[src/rtl/dma_rd_engine.sv]
// -----------------------------------------------------------------------------
// dma_rd_engine
//   Source-side DMA read engine. It reads len_words 32-bit words, starting at
//   src_addr, over an ICB-style master port with one request in flight. Each
//   good response is pushed straight into the downstream 16x32 FIFO. No new
//   command is presented while that FIFO reports full.
//
//   Optional feature: define DMA_RD_ABORT_EN to add the `abort` input, which
//   ends a transfer early. Without it, a transfer runs until every word is
//   read or a bus error occurs.
// -----------------------------------------------------------------------------
module dma_rd_engine #(
   parameter int AW   = 32,
   parameter int DW   = 32,
   parameter int LENW = 16
) (
   input  logic            clk,
   input  logic            rst_n,
   input  logic            start,
`ifdef DMA_RD_ABORT_EN
   input  logic            abort,
`endif
   input  logic [AW-1:0]   src_addr,
   input  logic [LENW-1:0] len_words,
   output logic            busy,
   output logic            done,
   output logic            err,
   output logic [LENW-1:0] xfer_cnt,
   output logic            icb_cmd_valid,
   input  logic            icb_cmd_ready,
   output logic [AW-1:0]   icb_cmd_addr,
   output logic            icb_cmd_read,
   input  logic            icb_rsp_valid,
   output logic            icb_rsp_ready,
   input  logic [DW-1:0]   icb_rsp_rdata,
   input  logic            icb_rsp_err,
   output logic            fifo_w_en,
   output logic [DW-1:0]   fifo_data_w,
   input  logic            fifo_full
);

   typedef enum logic [1:0] {
      S_IDLE,
      S_CMD,
      S_RSP,
      S_DONE
   } state_e;

   state_e          state_q;
   logic [AW-1:0]   addr_q;
   logic [LENW-1:0] rem_q;
   logic [LENW-1:0] xfer_cnt_q;
   logic            busy_q;
   logic            done_q;
   logic            err_q;
   logic            rsp_ready_q;
   logic            abort_pend_q;

   logic            abort_w;
   logic            cmd_fire;
   logic            rsp_fire;

`ifdef DMA_RD_ABORT_EN
   assign abort_w = abort;
`else
   assign abort_w = 1'b0;
`endif

   // The FIFO can only drain while a command waits (no response is in flight),
   // so once fifo_full drops the valid stays up until the handshake completes.
   // An abort withdraws the command before any handshake can happen.
   assign icb_cmd_valid = (state_q == S_CMD) && !fifo_full && !abort_w;
   assign icb_cmd_addr  = addr_q;
   assign icb_cmd_read  = 1'b1;
   assign icb_rsp_ready = rsp_ready_q;

   assign cmd_fire  = icb_cmd_valid && icb_cmd_ready;
   assign rsp_fire  = rsp_ready_q && icb_rsp_valid;

   // Push in the same cycle the response is accepted; data passes straight through.
   assign fifo_w_en   = rsp_fire && !icb_rsp_err;
   assign fifo_data_w = icb_rsp_rdata;

   assign busy     = busy_q;
   assign done     = done_q;
   assign err      = err_q;
   assign xfer_cnt = xfer_cnt_q;

   // Transfer FSM: state, address/length counters and registered status outputs.
   always_ff @(posedge clk or negedge rst_n) begin
      if (!rst_n) begin
         state_q      <= S_IDLE;
         addr_q       <= '0;
         rem_q        <= '0;
         xfer_cnt_q   <= '0;
         busy_q       <= 1'b0;
         done_q       <= 1'b0;
         err_q        <= 1'b0;
         rsp_ready_q  <= 1'b0;
         abort_pend_q <= 1'b0;
      end else begin
         // NOTE: non-blocking assignments throughout, so every branch below reads
         // the pre-edge register values regardless of statement order.
         done_q <= 1'b0;
         case (state_q)
            S_IDLE: begin
               if (start) begin
                  addr_q     <= src_addr & ~AW'(3);
                  rem_q      <= len_words;
                  xfer_cnt_q <= '0;
                  err_q      <= 1'b0;
                  busy_q     <= 1'b1;
                  if (len_words == '0) begin
                     state_q <= S_DONE;
                     done_q  <= 1'b1;
                  end else begin
                     state_q <= S_CMD;
                  end
               end
            end

            S_CMD: begin
               if (abort_w) begin
                  state_q <= S_DONE;
                  done_q  <= 1'b1;
               end else if (cmd_fire) begin
                  state_q     <= S_RSP;
                  rsp_ready_q <= 1'b1;
               end
            end

            S_RSP: begin
               // An abort seen while waiting is remembered until the response lands.
               if (abort_w) begin
                  abort_pend_q <= 1'b1;
               end
               if (rsp_fire) begin
                  rsp_ready_q <= 1'b0;
                  if (icb_rsp_err) begin
                     err_q   <= 1'b1;
                     state_q <= S_DONE;
                     done_q  <= 1'b1;
                  end else begin
                     addr_q     <= addr_q + AW'(4);
                     rem_q      <= rem_q - LENW'(1);
                     xfer_cnt_q <= xfer_cnt_q + LENW'(1);
                     if ((rem_q == LENW'(1)) || abort_w || abort_pend_q) begin
                        state_q <= S_DONE;
                        done_q  <= 1'b1;
                     end else begin
                        state_q <= S_CMD;
                     end
                  end
               end
            end

            S_DONE: begin
               state_q      <= S_IDLE;
               busy_q       <= 1'b0;
               abort_pend_q <= 1'b0;
            end

            default: begin
               state_q     <= S_IDLE;
               busy_q      <= 1'b0;
               rsp_ready_q <= 1'b0;
            end
         endcase
      end
   end

endmodule

[config.mk]
export PLATFORM = ihp-sg13g2
export DESIGN_NAME = dma_rd_engine
export DESIGN_NICKNAME = d
export VERILOG_FILES = /design/src/rtl/dma_rd_engine.sv
export SDC_FILE = /design/constraint.sdc
export NUM_CORES = 1
export LEC_CHECK = 0
export BUFFER_PORTS_ARGS = -buffer_cell sg13g2_buf_2
export CAP_MARGIN = 20
export CELL_PAD_IN_SITES_DETAIL_PLACEMENT = 1
export CELL_PAD_IN_SITES_GLOBAL_PLACEMENT = 1
export CORE_UTILIZATION = 39
export DETAILED_ROUTE_END_ITERATION = 7
export GPL_TIMING_DRIVEN = 0
export HOLD_SLACK_MARGIN = 0.08
export PLACE_DENSITY_LB_ADDON = 0.1
export SLEW_MARGIN = 30
export SYNTH_ARGS = -nofsm -noshare
export SYNTH_HDL_FRONTEND = slang
export SYNTH_SLANG_ARGS = --single-unit
[constraint.sdc]
create_clock -name clk -period 1.6 [get_ports clk]
set_input_delay 0.32 -clock clk [delete_from_list [all_inputs] [get_ports clk]]
set_output_delay 0.32 -clock clk [all_outputs]
set_load 0.01 [all_outputs]
[ihp-sg13g2_excerpts/config.mk]
# Excerpt of ihp-sg13g2/config.mk
# The design's config.mk overrides what is set with ?=.
export DONT_USE_CELLS += \
sg13g2_lgcp_1 \
sg13g2_sighold \
sg13g2_slgcp_1 \
sg13g2_dfrbp_2
export IO_PLACER_V ?= Metal2
export IO_PLACER_H ?= Metal3
export CORE_MARGIN ?= 17.5
export PLACE_DENSITY ?= 0.65
export MIN_ROUTING_LAYER    ?= Metal2
export MAX_ROUTING_LAYER    ?= Metal5
[ihp-sg13g2_excerpts/tech.lef]
# Excerpt of ihp-sg13g2/lef/sg13g2_tech.lef
LAYER Metal2
  TYPE ROUTING ;
  DIRECTION VERTICAL ;
  PITCH 0.48 ;
  WIDTH 0.20 ;
END Metal2
LAYER Metal3
  TYPE ROUTING ;
  DIRECTION HORIZONTAL ;
  PITCH 0.42 ;
  WIDTH 0.20 ;
END Metal3
LAYER Metal4
  TYPE ROUTING ;
  DIRECTION VERTICAL ;
  PITCH 0.48 ;
  WIDTH 0.20 ;
END Metal4
LAYER Metal5
  TYPE ROUTING ;
  DIRECTION HORIZONTAL ;
  PITCH 0.42 ;
  WIDTH 0.20 ;
END Metal5
# Excerpt of ihp-sg13g2/lef/sg13g2_stdcell.lef
SITE CoreSite
  CLASS CORE ;
  SIZE 0.48 BY 3.78 ;
END CoreSite
[ihp-sg13g2_excerpts/setRC.tcl]
# Excerpt of ihp-sg13g2/setRC.tcl
# kohm/um and pF/um, for estimates until the routed wires are extracted.
set_layer_rc -layer Metal2 -resistance 2.53519E-03 -capacitance 1.69121E-04
set_layer_rc -layer Metal3 -resistance 1.54329E-03 -capacitance 1.82832E-04
set_layer_rc -layer Metal4 -resistance 6.31424E-04 -capacitance 1.66454E-04
set_layer_rc -layer Metal5 -resistance 6.84051E-04 -capacitance 8.57431E-05
set_wire_rc -signal -resistance 2.07259E-03 -capacitance 1.73072E-04
set_wire_rc -clock -resistance 2.48603E-03 -capacitance 1.44812E-04
[ihp-sg13g2_excerpts/cells.lib]
/* Parts of the Liberty data used for synthesis and timing (excerpt, values as in the source). It
   holds, for a selection of cell families, the type with the most total area after synthesis of run
   1. Some cells of the worst setup path after synthesis of run 1 are included. Delay tables are
   given for some arcs of that path, cut to the rows and columns near its slews and loads. Of an
   arc's conditions, only those that set its delay on the path are kept. Other cells, attributes and
   tables are omitted. */
/* ihp-sg13g2/lib/sg13g2_stdcell_typ_1p20V_25C.lib */
library (sg13g2_stdcell_typ_1p20V_25C) {
  delay_model : table_lookup;
  capacitive_load_unit (1,pf);
  leakage_power_unit : "1pW";
  time_unit : "1ns";
  voltage_unit : "1V";
  input_threshold_pct_fall : 50;
  input_threshold_pct_rise : 50;
  nom_temperature : 25;
  nom_voltage : 1.2;
  output_threshold_pct_fall : 50;
  output_threshold_pct_rise : 50;
  slew_lower_threshold_pct_fall : 20;
  slew_lower_threshold_pct_rise : 20;
  slew_upper_threshold_pct_fall : 80;
  slew_upper_threshold_pct_rise : 80;
  operating_conditions (sg13g2_stdcell_typ_1p20V_25C) {
    process : 1;
    temperature : 25;
    voltage : 1.2;
  }
  lu_table_template (TIMING_DELAY_7x7ds1) {
    variable_1 : input_net_transition;
    variable_2 : total_output_net_capacitance;
  }
  cell (sg13g2_a21oi_1) {
    area : 9.072;
    cell_leakage_power : 114.477;
    pin (Y) {
      direction : "output";
      function : "!((A1*A2)+B1)";
      max_capacitance : 0.3;
    }
    pin (A1) {
      direction : "input";
      capacitance : 0.00301392;
      rise_capacitance : 0.00298592;
      fall_capacitance : 0.00304192;
    }
    pin (A2) {
      direction : "input";
      capacitance : 0.00304949;
      rise_capacitance : 0.00309582;
      fall_capacitance : 0.00300316;
    }
    pin (B1) {
      direction : "input";
      capacitance : 0.00287829;
      rise_capacitance : 0.0029488;
      fall_capacitance : 0.00280779;
    }
  }
  cell (sg13g2_and4_1) {
    area : 14.5152;
    pin (X) {
      direction : "output";
      function : "(A*B*C*D)";
      max_capacitance : 0.3;
      timing () {
        related_pin : "C";
        timing_sense : positive_unate;
        timing_type : combinational;
        cell_rise (TIMING_DELAY_7x7ds1) {
          index_1 ("0.0186, 0.0966, 0.174");
          index_2 ("0.001, 0.0234, 0.039");
          values ( \
            "0.135677, 0.218892, 0.264012", \
            "0.163985, 0.247489, 0.292928", \
            "0.185561, 0.270213, 0.315775" \
          );
        }
      }
    }
    pin (A) {
      direction : "input";
      capacitance : 0.00236977;
      rise_capacitance : 0.0023564;
      fall_capacitance : 0.00238314;
    }
    pin (B) {
      direction : "input";
      capacitance : 0.00249579;
      rise_capacitance : 0.00253026;
      fall_capacitance : 0.00246131;
    }
    pin (C) {
      direction : "input";
      capacitance : 0.00249119;
      rise_capacitance : 0.00253497;
      fall_capacitance : 0.00244741;
    }
    pin (D) {
      direction : "input";
      capacitance : 0.00249915;
      rise_capacitance : 0.00255237;
      fall_capacitance : 0.00244592;
    }
  }
  cell (sg13g2_buf_1) {
    area : 7.2576;
    cell_leakage_power : 110.317;
    pin (X) {
      direction : "output";
      function : "A";
      max_capacitance : 0.3;
    }
    pin (A) {
      direction : "input";
      capacitance : 0.00226339;
      rise_capacitance : 0.00229273;
      fall_capacitance : 0.00223405;
    }
  }
  cell (sg13g2_buf_2) {
    area : 9.072;
    pin (X) {
      direction : "output";
      function : "A";
      max_capacitance : 0.6;
      timing () {
        related_pin : "A";
        timing_sense : positive_unate;
        timing_type : combinational;
        cell_rise (TIMING_DELAY_7x7ds1) {
          index_1 ("0.0186, 0.0966, 0.174");
          index_2 ("0.001, 0.0468");
          values ( \
            "0.0560683, 0.126202", \
            "0.0935084, 0.164723", \
            "0.117733, 0.190429" \
          );
        }
      }
    }
    pin (A) {
      direction : "input";
      capacitance : 0.00261926;
      rise_capacitance : 0.002663;
      fall_capacitance : 0.00257552;
    }
  }
  cell (sg13g2_dfrbpq_1) {
    area : 48.9888;
    cell_leakage_power : 510.516;
    pin (Q) {
      direction : "output";
      function : "IQ";
      max_capacitance : 0.3;
    }
    pin (CLK) {
      direction : "input";
      capacitance : 0.00276968;
      rise_capacitance : 0.00296935;
      fall_capacitance : 0.00253673;
    }
    pin (D) {
      direction : "input";
      capacitance : 0.00141962;
      rise_capacitance : 0.00140953;
      fall_capacitance : 0.00142972;
    }
    pin (RESET_B) {
      direction : "input";
      capacitance : 0.00508666;
      rise_capacitance : 0.00509659;
      fall_capacitance : 0.00507838;
    }
    ff (IQ,IQN) {
      clear : "RESET_B'";
      clocked_on : "CLK";
      next_state : "D";
    }
  }
  cell (sg13g2_mux2_1) {
    area : 18.144;
    pin (X) {
      direction : "output";
      function : "(!S*A0)+(S*A1)";
      max_capacitance : 0.3;
      timing () {
        related_pin : "S";
        timing_sense : negative_unate;
        timing_type : combinational;
        when : "(A0 * !A1)";
        cell_fall (TIMING_DELAY_7x7ds1) {
          index_1 ("0.0966, 0.174");
          index_2 ("0.001, 0.0234");
          values ( \
            "0.171992, 0.237997", \
            "0.193266, 0.259153" \
          );
        }
      }
    }
    pin (A0) {
      direction : "input";
      capacitance : 0.00278055;
      rise_capacitance : 0.00282301;
      fall_capacitance : 0.00273808;
    }
    pin (A1) {
      direction : "input";
      capacitance : 0.00288461;
      rise_capacitance : 0.0029269;
      fall_capacitance : 0.00284232;
    }
    pin (S) {
      direction : "input";
      capacitance : 0.00505031;
      rise_capacitance : 0.00509659;
      fall_capacitance : 0.00500403;
    }
  }
  cell (sg13g2_nand3_1) {
    area : 9.072;
    pin (Y) {
      direction : "output";
      function : "!(A*B*C)";
      max_capacitance : 0.3;
      timing () {
        related_pin : "C";
        timing_sense : negative_unate;
        timing_type : combinational;
        cell_fall (TIMING_DELAY_7x7ds1) {
          index_1 ("0.0186, 0.0966, 0.174");
          index_2 ("0.001, 0.0234, 0.039");
          values ( \
            "0.0571511, 0.192513, 0.285443", \
            "0.0828929, 0.223763, 0.317191", \
            "0.099889, 0.250183, 0.344842" \
          );
        }
      }
    }
    pin (A) {
      direction : "input";
      capacitance : 0.00287977;
      rise_capacitance : 0.00291574;
      fall_capacitance : 0.0028438;
    }
    pin (B) {
      direction : "input";
      capacitance : 0.00300949;
      rise_capacitance : 0.00311491;
      fall_capacitance : 0.00290407;
    }
    pin (C) {
      direction : "input";
      capacitance : 0.00297917;
      rise_capacitance : 0.00310025;
      fall_capacitance : 0.00285809;
    }
  }
  cell (sg13g2_nor3_1) {
    area : 9.072;
    pin (Y) {
      direction : "output";
      function : "!(A+B+C)";
      max_capacitance : 0.3;
      timing () {
        related_pin : "B";
        timing_sense : negative_unate;
        timing_type : combinational;
        cell_rise (TIMING_DELAY_7x7ds1) {
          index_1 ("0.0186, 0.0966, 0.174");
          index_2 ("0.001, 0.0234");
          values ( \
            "0.0713288, 0.270165", \
            "0.0964829, 0.298894", \
            "0.112423, 0.325133" \
          );
        }
      }
    }
    pin (A) {
      direction : "input";
      capacitance : 0.00301098;
      rise_capacitance : 0.00297013;
      fall_capacitance : 0.00305182;
    }
    pin (B) {
      direction : "input";
      capacitance : 0.00302226;
      rise_capacitance : 0.00301265;
      fall_capacitance : 0.00303188;
    }
    pin (C) {
      direction : "input";
      capacitance : 0.00289876;
      rise_capacitance : 0.00297618;
      fall_capacitance : 0.00282134;
    }
  }
  cell (sg13g2_o21ai_1) {
    area : 9.072;
    cell_leakage_power : 126.64;
    pin (Y) {
      direction : "output";
      function : "!((A1+A2)*B1)";
      max_capacitance : 0.3;
    }
    pin (A1) {
      direction : "input";
      capacitance : 0.00337155;
      rise_capacitance : 0.00346418;
      fall_capacitance : 0.00327892;
    }
    pin (A2) {
      direction : "input";
      capacitance : 0.0033406;
      rise_capacitance : 0.00352754;
      fall_capacitance : 0.00315366;
    }
    pin (B1) {
      direction : "input";
      capacitance : 0.00320963;
      rise_capacitance : 0.00329962;
      fall_capacitance : 0.00311964;
    }
  }
}
# The excerpt's cells in the synthesized netlist of run 1
synth_cell_usage:
  columns: ["lib_cell", "n", "area_um2"]
  rows:
  - ["dfrbpq_1", 68, 3331.2]
  - ["o21ai_1", 80, 725.8]
  - ["buf_1", 59, 428.2]
  - ["a21oi_1", 36, 326.6]
  - ["nand3_1", 32, 290.3]
  - ["nor3_1", 19, 172.4]
  - ["buf_2", 15, 136.1]
  - ["and4_1", 7, 101.6]
  - ["mux2_1", 2, 36.3]
  - ["types not in the excerpt (24)", 246, 2319.8]
  - ["all cells", 564, 7868.2]

# Worst setup path after synthesis of run 1, arc by arc
# OpenSTA, ideal clock, no wires.
synth_path_start:
  kind: "flip-flop to flip-flop"
  launch_clk_at_ns: 0.0000
synth_arcs:
  columns: ["lib_cell", "pins", "edge_in_out", "input_transition_ns", "load_cap_pF", "cell_delay_ns"]
  rows:
  - ["dfrbpq_1", "CLK->Q", "rise->rise", 0.0000, 0.0254, 0.2180]
  - ["and4_1", "C->X", "rise->rise", 0.1111, 0.0027, 0.1742]
  - ["buf_2", "A->X", "rise->rise", 0.0390, 0.0154, 0.0880]
  - ["nand3_1", "C->Y", "rise->fall", 0.0436, 0.0026, 0.0750]
  - ["buf_2", "A->X", "fall->fall", 0.0626, 0.0262, 0.1157]
  - ["or3_1", "B->X", "fall->fall", 0.0531, 0.0091, 0.1678]
  - ["nor3_1", "B->Y", "fall->rise", 0.0528, 0.0051, 0.1190]
  - ["mux2_1", "S->X", "rise->fall", 0.1086, 0.0014, 0.1766]
synth_capture:
  arrival_ns: 1.1344
  t_required_ns: 1.4781
  path_slack_ns: 0.3437

==> results of run 1 <==
-- per-stage QoR --
stage	TNS (ns)	area (sq um)	util, %	hold slack, ns
after floorplan	0	7880	-	0.280
after global placement	0	9110	46.0	0.294
after detailed placement	-5.93	9410	47.5	0.304
after CTS	0	10300	51.8	0.182
after global routing	-0.0505	10300	52.2	0.188
final	0	10300	52.2	0.202
-- flip-flops by register name, indices dropped and copies added (netlist names) --
register,cells
state_q,2
xfer_cnt,16
rem_q,16
done,1
icb_rsp_ready,1
busy,1
err,1
icb_cmd_addr,30
-- kinds of logic (layout without fill, tap and decap cells) --
group	after synthesis	in the layout	synth area share [%]
buffers and inverters	110	321	10.1
AO/OA/AOI/OAI	157	157	19.6
multiplexers	2	2	0.461
other	2	3	0.184
AND/OR/NAND/NOR	220	220	26.3
XOR/XNOR	5	5	0.922
flip-flops	68	68	42.3
-- critical path: cells and delay by family (launching register included) --
kind | cells | cell delay [ns]
AO/OA/AOI/OAI | 2 | 0.28
buffers and inverters | 4 | 0.49
flip-flops | 1 | 0.23
AND/OR/NAND/NOR | 3 | 0.38
-- area by class of cell --
class | count | area [sq um] | share of cell area, %
Clock inverter | 12 | 65.3 | 0.631
Inverter | 33 | 181 | 1.75
Timing Repair Buffer | 183 | 1610 | 15.6
Buffer | 76 | 610 | 5.89
Multi-Input combinational cell | 384 | 3770 | 36.5
Tie cell | 3 | 21.8 | 0.210
Sequential cell | 68 | 3330 | 32.2
Clock buffer | 17 | 749 | 7.24
-- power by group through the flow --
stage / Clock, mW / Combinational [mW] / Sequential [mW]
after floorplan: 0 / 1.33 / 3.54
after global placement: 0 / 2.27 / 3.57
after detailed placement: 0 / 2.48 / 3.59
after CTS: 2.20 / 2.52 / 3.58
after global routing: 2.28 / 2.82 / 3.65
final: 2.18 / 2.56 / 3.58
-- path summary, 6_finish.rpt --
kind                            slack, ns  depth (start not counted)          endpoint          start
worst max-delay path                 0.07                          9   icb_cmd_addr[2]  icb_rsp_ready
worst min-delay path                 0.20                          3  icb_cmd_addr[20]   src_addr[20]
worst max register to register       0.07                          9   icb_cmd_addr[2]  icb_rsp_ready
worst min register to register       0.31                          2              busy           busy
max in group asynchronous            0.45                          5         rem_q[14]          rst_n
min in group asynchronous            0.53                          3      xfer_cnt[14]          rst_n
-- cell usage in the layout, fill, tap and decap left out, drive strengths merged, types with 3 or more instances in the layout --
cell type  instances
buf              276
o21ai             80
dfrbpq            68
inv               45
nor2              38
a21oi             37
nand2             33
nand3             32
a22oi             22
nor3              20
nand4             18
nor4              18
nand2b            14
and2              13
a21o              12
and4               7
nor2b              7
and3               6
a221oi             6
or2                5
xnor2              5
or4                4
nand3b             3
-- repair_timing --
item                       CTS  global route
pin swaps                    2             4
setup buffers                2             4
gates resized for setup      9            18
setup endpoints to repair   23            43
-- metal layers --
| layer | part of all wire (%) | up-vias | wire (microns) | GRT usage, % |
|---|---|---|---|---|
| Metal4 | 4.5 | 0 | 1160 | 0.347 |
| Metal1 | - | 2434 | - | - |
| Metal3 | 46 | 140 | 11900 | 17.9 |
| Metal5 | 0 | - | 0 | 0 |
| Metal2 | 50 | 2295 | 13000 | 27.2 |
==> flow_metrics.tcl, run 1 <==
set metrics [dict create \
    grt_max_degree 17 \
    n_tap_cell 0 \
    yosysTopAreaCell "dfrbpq_1" \
    tightestPinTransition_ns 0.401 \
    drv_fanout 1 \
    endpoint_kind "flop" \
    stdcell_count 776 \
    antenna_found_initial 0 \
    io_pins 174 \
    grt_util_all_layers_pct 11.1 \
    hold_path.class "input pin to flop" \
    violations "max-fanout violations" \
    yosysWarnings 1 \
    cts_tree "built" \
    crit_top_cell "buf_2" \
    clock-sinks 68 \
    postRouteAntennaNets 0 \
    grt_pass1_wl_mm 38.3 \
    layout-drive-gt1-share_pct 25.9 \
    netlist_area_sq_mm 0.00787 \
    arrival_ns 1.69 \
    fp-row-count 37 \
    ys_seq_area_share_pct 42.3 \
    cts_htree_levels 4 \
    p_leak_nw 581 \
    cp.required_ns 1.76 \
    die_area_sq_mm 0.0313 \
    drtIter0Drc 310 \
    cts-root-buf "buf_8" \
    finalHoldViolCount 0 \
    p_int_mw 5.66 \
    cts_hold_buf 0 \
    die_x_microns 177 \
    finalCriticalPeriod_ns 1.53 \
    firstDrtPassIters 4 \
    wl_per_cell_microns 33.6 \
    synth_cell_type_count 33 \
    synthCells 564 \
    crit_path_top_delay_cell "dfrbpq_1" \
    via_per_inst 6.27 \
    synth_area_leaders "dfrbpq_1 42%, o21ai_1 9.2%, buf_1 5.4%, a21oi_1 4.2%, nand3_1 3.7%" \
    dp_slack_ns -0.353 \
    placed_cells 742 \
    status "finished, violations left" \
    grt_pass1_vias 5176 \
    route.detailed.drc 0 \
    p_switching_mw 2.66 \
    clockPowerShare_pct 26.2 \
    ys_ff_latch 68 \
    cts-buffers-inserted 17 \
    wl_mm 26.0 \
    synth_top_area_share_pct 42.3 \
    clock_latency_ns 0.30 \
    cts_max_path_buffers 2 \
    crit_type "flop to flop" \
    slew_viol_final 0 \
    worstPathCellList "and2_1, a21o_1, nand2_1, buf_2, buf_4, buf_2, buf_2, a21oi_1, nand2_1" \
    synth_common_cells "80 x o21ai_1, 68 x dfrbpq_1, 59 x buf_1" \
    routabilityCongestion 0.588 \
    power_density_mw_per_mm2 804 \
    fin_crit_sh_pct 95.6 \
    die_h_microns 177 \
    cp-start-kind "flop" \
    fillers 1425 \
    hpwlAfterDp_mm 20.5 \
    initial_core_util_pct 39.7 \
    grt.overflow.total 0 \
    max_stage_delay_ns 0.23 \
    antenna_cells 0 \
    ys.flop_type "dfrbpq_1" \
    seq_power_share_pct 43.1 \
    fin_skew_ns 0.00584 \
    slew_headroom_pct 84.0 \
    portBuffers 136 \
    p_comb_share_pct 30.7 \
    switching_share_pct 32.0 \
    synth.most_common_cell "o21ai_1" \
    avgSynthCellArea_sq_um 14.0 \
    area_growth_pct 31.5 \
    vias 4869 \
    setup_violations 0 \
    vdd_drop_max_mv 17.2 \
    fmax_mhz 654 \
    nets 853 \
    coreArea_sq_mm 0.0198 \
    max_cap_viol_count 0 \
    path_clk_slew_ns 0.03 \
    power_mw 8.32 \
    cp_max_fo 8 \
    setup_slack_ns 0.0699 \
]
No activity file was read; power rests on OpenSTA's default activity.
==> run 2: changes to the inputs <==
--- a/config.mk
+++ b/config.mk
@@ -5,11 +5,12 @@
 export SDC_FILE = /design/constraint.sdc
 export NUM_CORES = 1
 export LEC_CHECK = 0
+export ABC_AREA = 1
 export BUFFER_PORTS_ARGS = -buffer_cell sg13g2_buf_2
 export CAP_MARGIN = 20
 export CELL_PAD_IN_SITES_DETAIL_PLACEMENT = 1
 export CELL_PAD_IN_SITES_GLOBAL_PLACEMENT = 1
-export CORE_UTILIZATION = 39
+export CORE_UTILIZATION = 37
 export DETAILED_ROUTE_END_ITERATION = 7
 export GPL_TIMING_DRIVEN = 0
 export HOLD_SLACK_MARGIN = 0.08
==> flow_metrics.tcl, run 2 <==
set metrics [dict create \
    metal2_length_mm 13.4 \
    die_area_sq_mm 0.0293 \
    cts-buffers-inserted 17 \
    cts_hold_buf 0 \
    fmax_mhz 422 \
    netlist_area_sq_mm 0.00685 \
    postRouteAntennaNets 0 \
    via_per_inst 5.72 \
    fin_crit_sh_pct 148 \
    ys.flop_type "dfrbpq_1" \
    cp_max_fo 4 \
    antenna_found_initial 0 \
    finalCriticalPeriod_ns 2.37 \
    tightestPinTransition_ns 0.287 \
    post-route-util_pct 57.5 \
    cts_max_path_buffers 2 \
    grt_util_all_layers_pct 10.7 \
    antenna_cells 0 \
    wl_per_cell_microns 29.9 \
    dr_wl_metal3_mm 10.2 \
    vdd_drop_max_mv 15.5 \
    cts_tree "built" \
    avgSynthCellArea_sq_um 14.5 \
    grt_pass1_vias 4785 \
    route.detailed.drc 0 \
    fin_hold_ws_ns 0.164 \
    cts-root-buf "buf_4" \
    yosysWarnings 1 \
    final_common_cell "buf_1" \
    vias 4683 \
    fin_skew_ns 0.00668 \
    drtIter0Drc 296 \
    routabilityCongestion 0.581 \
    initial_core_util_pct 38.1 \
    violations "max-fanout violations, negative setup slack" \
    power_density_mw_per_mm2 805 \
    crit_type "flop to flop" \
    max_cap_viol_count 0 \
    clock_latency_ns 0.34 \
    dp_slack_ns -1.37 \
    synth.most_common_cell "dfrbpq_1" \
    setup_slack_ns -0.771 \
    cts_htree_levels 4 \
    arrival_ns 2.59 \
    fin_area_sq_mm 0.0103 \
    wl_mm 24.5 \
    layout-drive-gt1-share_pct 31.7 \
    fp-row-count 35 \
    cp.required_ns 1.82 \
    synth_top_area_share_pct 48.6 \
    die_x_microns 171 \
    regArea_sq_mm 0.00335 \
    clock-sinks 68 \
    drv_fanout 1 \
    synth_area_leaders "dfrbpq_1 49%, nand2_1 6.0%, o21ai_1 6.0%, buf_1 5.4%, a22oi_1 5.4%" \
    status "finished, violations left" \
    grt_pass1_wl_mm 34.6 \
    cp-start-kind "flop" \
    largest_register_ffs 30 \
    slew_headroom_pct 88.6 \
    die_h_microns 171 \
    wl_metal4_microns 916 \
    endpoint_kind "flop" \
    finalHoldViolCount 0 \
    hold_path.class "input pin to flop" \
    area_growth_pct 50.7 \
    nets 895 \
    most-common-layout-cells "190 x buf_1, 158 x buf_2, 59 x dfrbpq_1" \
    rsz0062_at_grt "yes" \
    multi_input_area_sq_mm 0.00304 \
    hpwlAfterDp_mm 16.1 \
    coreArea_sq_mm 0.0180 \
    slew_viol_final 0 \
    yosysTopAreaCell "dfrbpq_1" \
    setup_violations 26 \
    ys_ff_latch 68 \
    synth_cell_type_count 27 \
    grt.overflow.total 0 \
    synth_common_cells "68 x dfrbpq_1, 57 x nand2_1, 51 x buf_1" \
    firstDrtPassIters 4 \
    io_pins 174 \
    power_mw 8.31 \
    grt_max_degree 17 \
    path_clk_slew_ns 0.03 \
    portBuffers 136 \
    synthCells 474 \
    ys_seq_area_share_pct 48.6 \
    fillers 1322 \
    n_tap_cell 0 \
    p_leak_nw 452 \
    place_area_sq_mm 0.00832 \
]
==> run 2: changes by cell type after synthesis, moves of 7 or more <==
cell     delta
a21o_1      -8
a21oi_1    -16
inv_1      +15
and2_1     -12
xor2_1     +10
nand4_1    -11
nand2_1    +24
o21ai_1    -35
nand3_1     -9
buf_2      -15
nor4_1      -8
a22oi_1    +12
buf_1       -8
and4_1      -7
==> run 2: final cells by class <==
cell class	instances	share of cell area (%)
sequential	68	32.4
multi-input combinational	304	29.4
timing repair buffer	314	26.7
buffer	52	3.95
clock buffer	17	3.79
inverter	48	2.86
clock inverter	12	0.632
tie	3	0.211
==> run 2: stage by stage <==
stage	setup TNS, ns	std cells
after floorplan	-6.50	475
after global placement	-31.04	611
after detailed placement	-38.61	639
after CTS	-10.98	792
after global routing	-17.97	818
final	-11.70	818
==> run 2: layer usage <==
metal | track usage, % | vias up | part of all wire, %
Metal1 | - | 2309 | -
Metal2 | 27.8 | 2247 | 55
Metal3 | 16.3 | 127 | 42
Metal5 | 0 | - | 0
Metal4 | 0 | 0 | 3.7
==> run 2: final timing paths <==
path	startpoint	endpoint	slack [ns]	cells after the start
worst max-delay path	icb_cmd_addr[3]	icb_cmd_addr[31]	-0.77	16
worst min-delay path	src_addr[2]	icb_cmd_addr[2]	0.16	3
worst max register to register	icb_cmd_addr[3]	icb_cmd_addr[31]	-0.77	16
worst min register to register	err	err	0.31	2
max in group asynchronous	rst_n	xfer_cnt[8]	0.61	4
min in group asynchronous	rst_n	icb_cmd_addr[29]	0.37	2
==> run 2: logic make-up (layout without fill, tap and decap cells) <==
kind of cell           count (synthesis)  in the layout  synth area share [%]
flip-flops                            68             68                  48.6
XOR/XNOR                              21             21                  4.45
buffers and inverters                100            443                  9.42
AND/OR/NAND/NOR                      178            178                  22.2
AO/OA/AOI/OAI                        105            105                  15.2
other                                  2              3                 0.212
==> run 2: worst max-delay path, cell delays in order, from the launching register on <==
cell	delay, ns
dfrbpq_2	0.19
nand3_1	0.15
nor3_2	0.12
buf_1	0.11
nand4_1	0.18
nor3_2	0.16
nand4_1	0.19
nor3_2	0.14
nand4_1	0.18
nor3_2	0.16
nand4_1	0.15
buf_2	0.12
nor3_2	0.12
nand3_1	0.15
nand2b_2	0.05
nand3_1	0.07
nand2_1	0.04
==> run 2: what timing repair did <==
item / in CTS / in global routing
cloned: 0 / 0
setup buffers: 153 / 66
pin swaps: 25 / 33
gates resized for setup: 55 / 62
endpoints found under the setup margin: 64 / 64
==> run 2: where the power goes <==
part / internal, mW / switching (mW)
Combinational: 1.45 / 1.86
Sequential: 3.25 / 0.418
Clock: 0.777 / 0.550
Total: 5.48 / 2.83
==> run 3: changes to the inputs <==
--- a/config.mk
+++ b/config.mk
@@ -14,7 +14,7 @@
 export DETAILED_ROUTE_END_ITERATION = 7
 export GPL_TIMING_DRIVEN = 0
 export HOLD_SLACK_MARGIN = 0.08
-export PLACE_DENSITY_LB_ADDON = 0.1
+export PLACE_DENSITY_LB_ADDON = 0.08
 export SLEW_MARGIN = 30
 export SYNTH_ARGS = -nofsm -noshare
 export SYNTH_HDL_FRONTEND = slang
==> flow_metrics.tcl, run 3 (same netlist as run 2, synthesis figures left out) <==
set metrics [dict create \
    cts_hold_buf 0 \
    io_pins 174 \
    coreArea_sq_mm 0.0180 \
    area_growth_pct 51.1 \
    layout-drive-gt1-share_pct 34.4 \
    max_cap_viol_count 0 \
    nets 880 \
    largest_register_ffs 30 \
    antenna_found_initial 0 \
    drtIter0Drc 216 \
    violations "max-fanout violations, negative setup slack" \
    place_area_sq_mm 0.00832 \
    fillers 1335 \
    crit_type "flop to flop" \
    cp_max_fo 4 \
    p_comb_share_pct 39.4 \
    seq_power_share_pct 44.8 \
    fin_skew_ns 0.00645 \
    fmax_mhz 435 \
    fp-row-count 35 \
    setup_slack_ns -0.700 \
    tightestPinTransition_ns 0.250 \
    multi_input_area_sq_mm 0.00305 \
    hold_path.class "input pin to flop" \
    vdd_drop_max_mv 10.1 \
    die_h_microns 171 \
    wl_per_cell_microns 29.3 \
    slew_viol_final 0 \
    clock_latency_ns 0.34 \
    path_clk_slew_ns 0.03 \
    reg2reg_slack_ns -0.70 \
    slew_headroom_pct 90.0 \
    die_area_sq_mm 0.0293 \
    power_mw 8.18 \
    p_leak_nw 453 \
    initial_core_util_pct 38.1 \
    hpwlAfterDp_mm 16.1 \
    firstDrtPassIters 4 \
    grt_max_degree 17 \
    arrival_ns 2.51 \
    post-route-util_pct 57.6 \
    grt_util_all_layers_pct 11.1 \
    cp.required_ns 1.81 \
    antenna_cells 0 \
    reg2reg_depth 15 \
    min_to "icb_cmd_addr[2]" \
    grt_pass1_vias 4898 \
    reg2reg_to "icb_cmd_addr[31]" \
    clockPowerShare_pct 15.8 \
    grt.overflow.total 0 \
    vias 4476 \
    most-common-layout-cells "163 x buf_1, 161 x buf_2, 58 x dfrbpq_1" \
    p_int_mw 5.46 \
    cts_max_path_buffers 2 \
    die_x_microns 171 \
    hp-start "src_addr[2]" \
    dp_slack_ns -1.36 \
    regArea_sq_mm 0.00335 \
    routabilityCongestion 0.589 \
    n_tap_cell 0 \
    clock-sinks 68 \
    cts-buffers-inserted 17 \
    via_per_inst 5.57 \
    final_common_cell "buf_1" \
    finalCriticalPeriod_ns 2.30 \
    route.detailed.drc 0 \
    finalHoldViolCount 0 \
    rr_startpoint "icb_cmd_addr[3]" \
    cp-start-kind "flop" \
    setup_violations 19 \
    fin_crit_sh_pct 144 \
    holdPathStages 3 \
    endpoint_kind "flop" \
    p_switching_mw 2.73 \
    cts_tree "built" \
    postRouteAntennaNets 0 \
    switching_share_pct 33.3 \
    cts_htree_levels 4 \
    wl_mm 23.5 \
    cts-root-buf "buf_4" \
    portBuffers 136 \
    fin_area_sq_mm 0.0104 \
    grt_pass1_wl_mm 36.0 \
    drv_fanout 1 \
    power_density_mw_per_mm2 790 \
    status "finished, violations left" \
    rsz0062_at_grt "yes" \
]
==> run 3: through the flow <==
step	std cells	hold WS [ns]	TNS (ns)
3_5_place_dp	640	0.294	-36.43
6_report	803	0.169	-8.25
3_3_place_gp	611	0.283	-30.44
4_1_cts	822	0.155	-11.43
5_1_grt	803	0.140	-13.19
2_1_floorplan	475	0.277	-6.50
==> run 3: power groups by stage <==
stage | logic, mW | registers [mW] | clock network [mW]
2_1_floorplan | 1.33 | 3.64 | 0
3_3_place_gp | 2.24 | 3.63 | 0
3_5_place_dp | 2.44 | 3.64 | 0
4_1_cts | 2.79 | 3.63 | 1.31
5_1_grt | 3.54 | 3.73 | 1.40
6_report | 3.22 | 3.67 | 1.30
==> run 3: per-layer routing <==
metal | up-vias | routed length, microns | track usage (%)
Metal4 | 0 | 702 | 0.761
Metal2 | 2092 | 12600 | 28.2
Metal1 | 2278 | - | -
Metal3 | 106 | 10200 | 16.9
Metal5 | - | 0 | 0
==> run 3: critical path, cell delays in order, from the launching register on <==
cell and delay (ns):
dfrbpq_2 0.19, nand3_1 0.14, nor3_2 0.12, nand4_1 0.18
nor3_2 0.16, nand4_1 0.19, nor3_2 0.12, nand4_1 0.20
nor3_2 0.17, nand4_1 0.13, buf_2 0.12, nor3_2 0.14
nand3_1 0.15, nand2b_2 0.05, nand3_1 0.07, nand2_1 0.04
==> run 3: layout make-up <==
cell class / count / share of cell area [%]
Sequential cell: 68 / 32.3
Clock buffer: 17 / 3.78
Buffer: 51 / 4.15
Timing Repair Buffer: 300 / 26.6
Tie cell: 3 / 0.210
Clock inverter: 12 / 0.631
Inverter: 48 / 2.89
Multi-Input combinational cell: 304 / 29.4
==> run 3: worst max path at each step <==
stage | start | endpoint | slack, ns | depth (start not counted)
final | icb_cmd_addr[3] | icb_cmd_addr[31] | -0.70 | 15
after detailed placement | icb_cmd_addr[3] | icb_cmd_addr[31] | -1.36 | 14
after floorplan | icb_cmd_addr[4] | icb_cmd_addr[31] | -0.76 | 14
after global routing | icb_cmd_addr[3] | icb_cmd_addr[31] | -0.91 | 15
after CTS | icb_cmd_addr[4] | icb_cmd_addr[31] | -0.73 | 15
after global placement | icb_cmd_addr[3] | icb_cmd_addr[31] | -1.29 | 14
==> run 3: timing repair <==
item,in CTS,in global routing
gates resized for setup,60,92
endpoints found under the hold margin,0,0
setup endpoints to repair,63,63
pin swaps,26,41
setup buffers,176,54
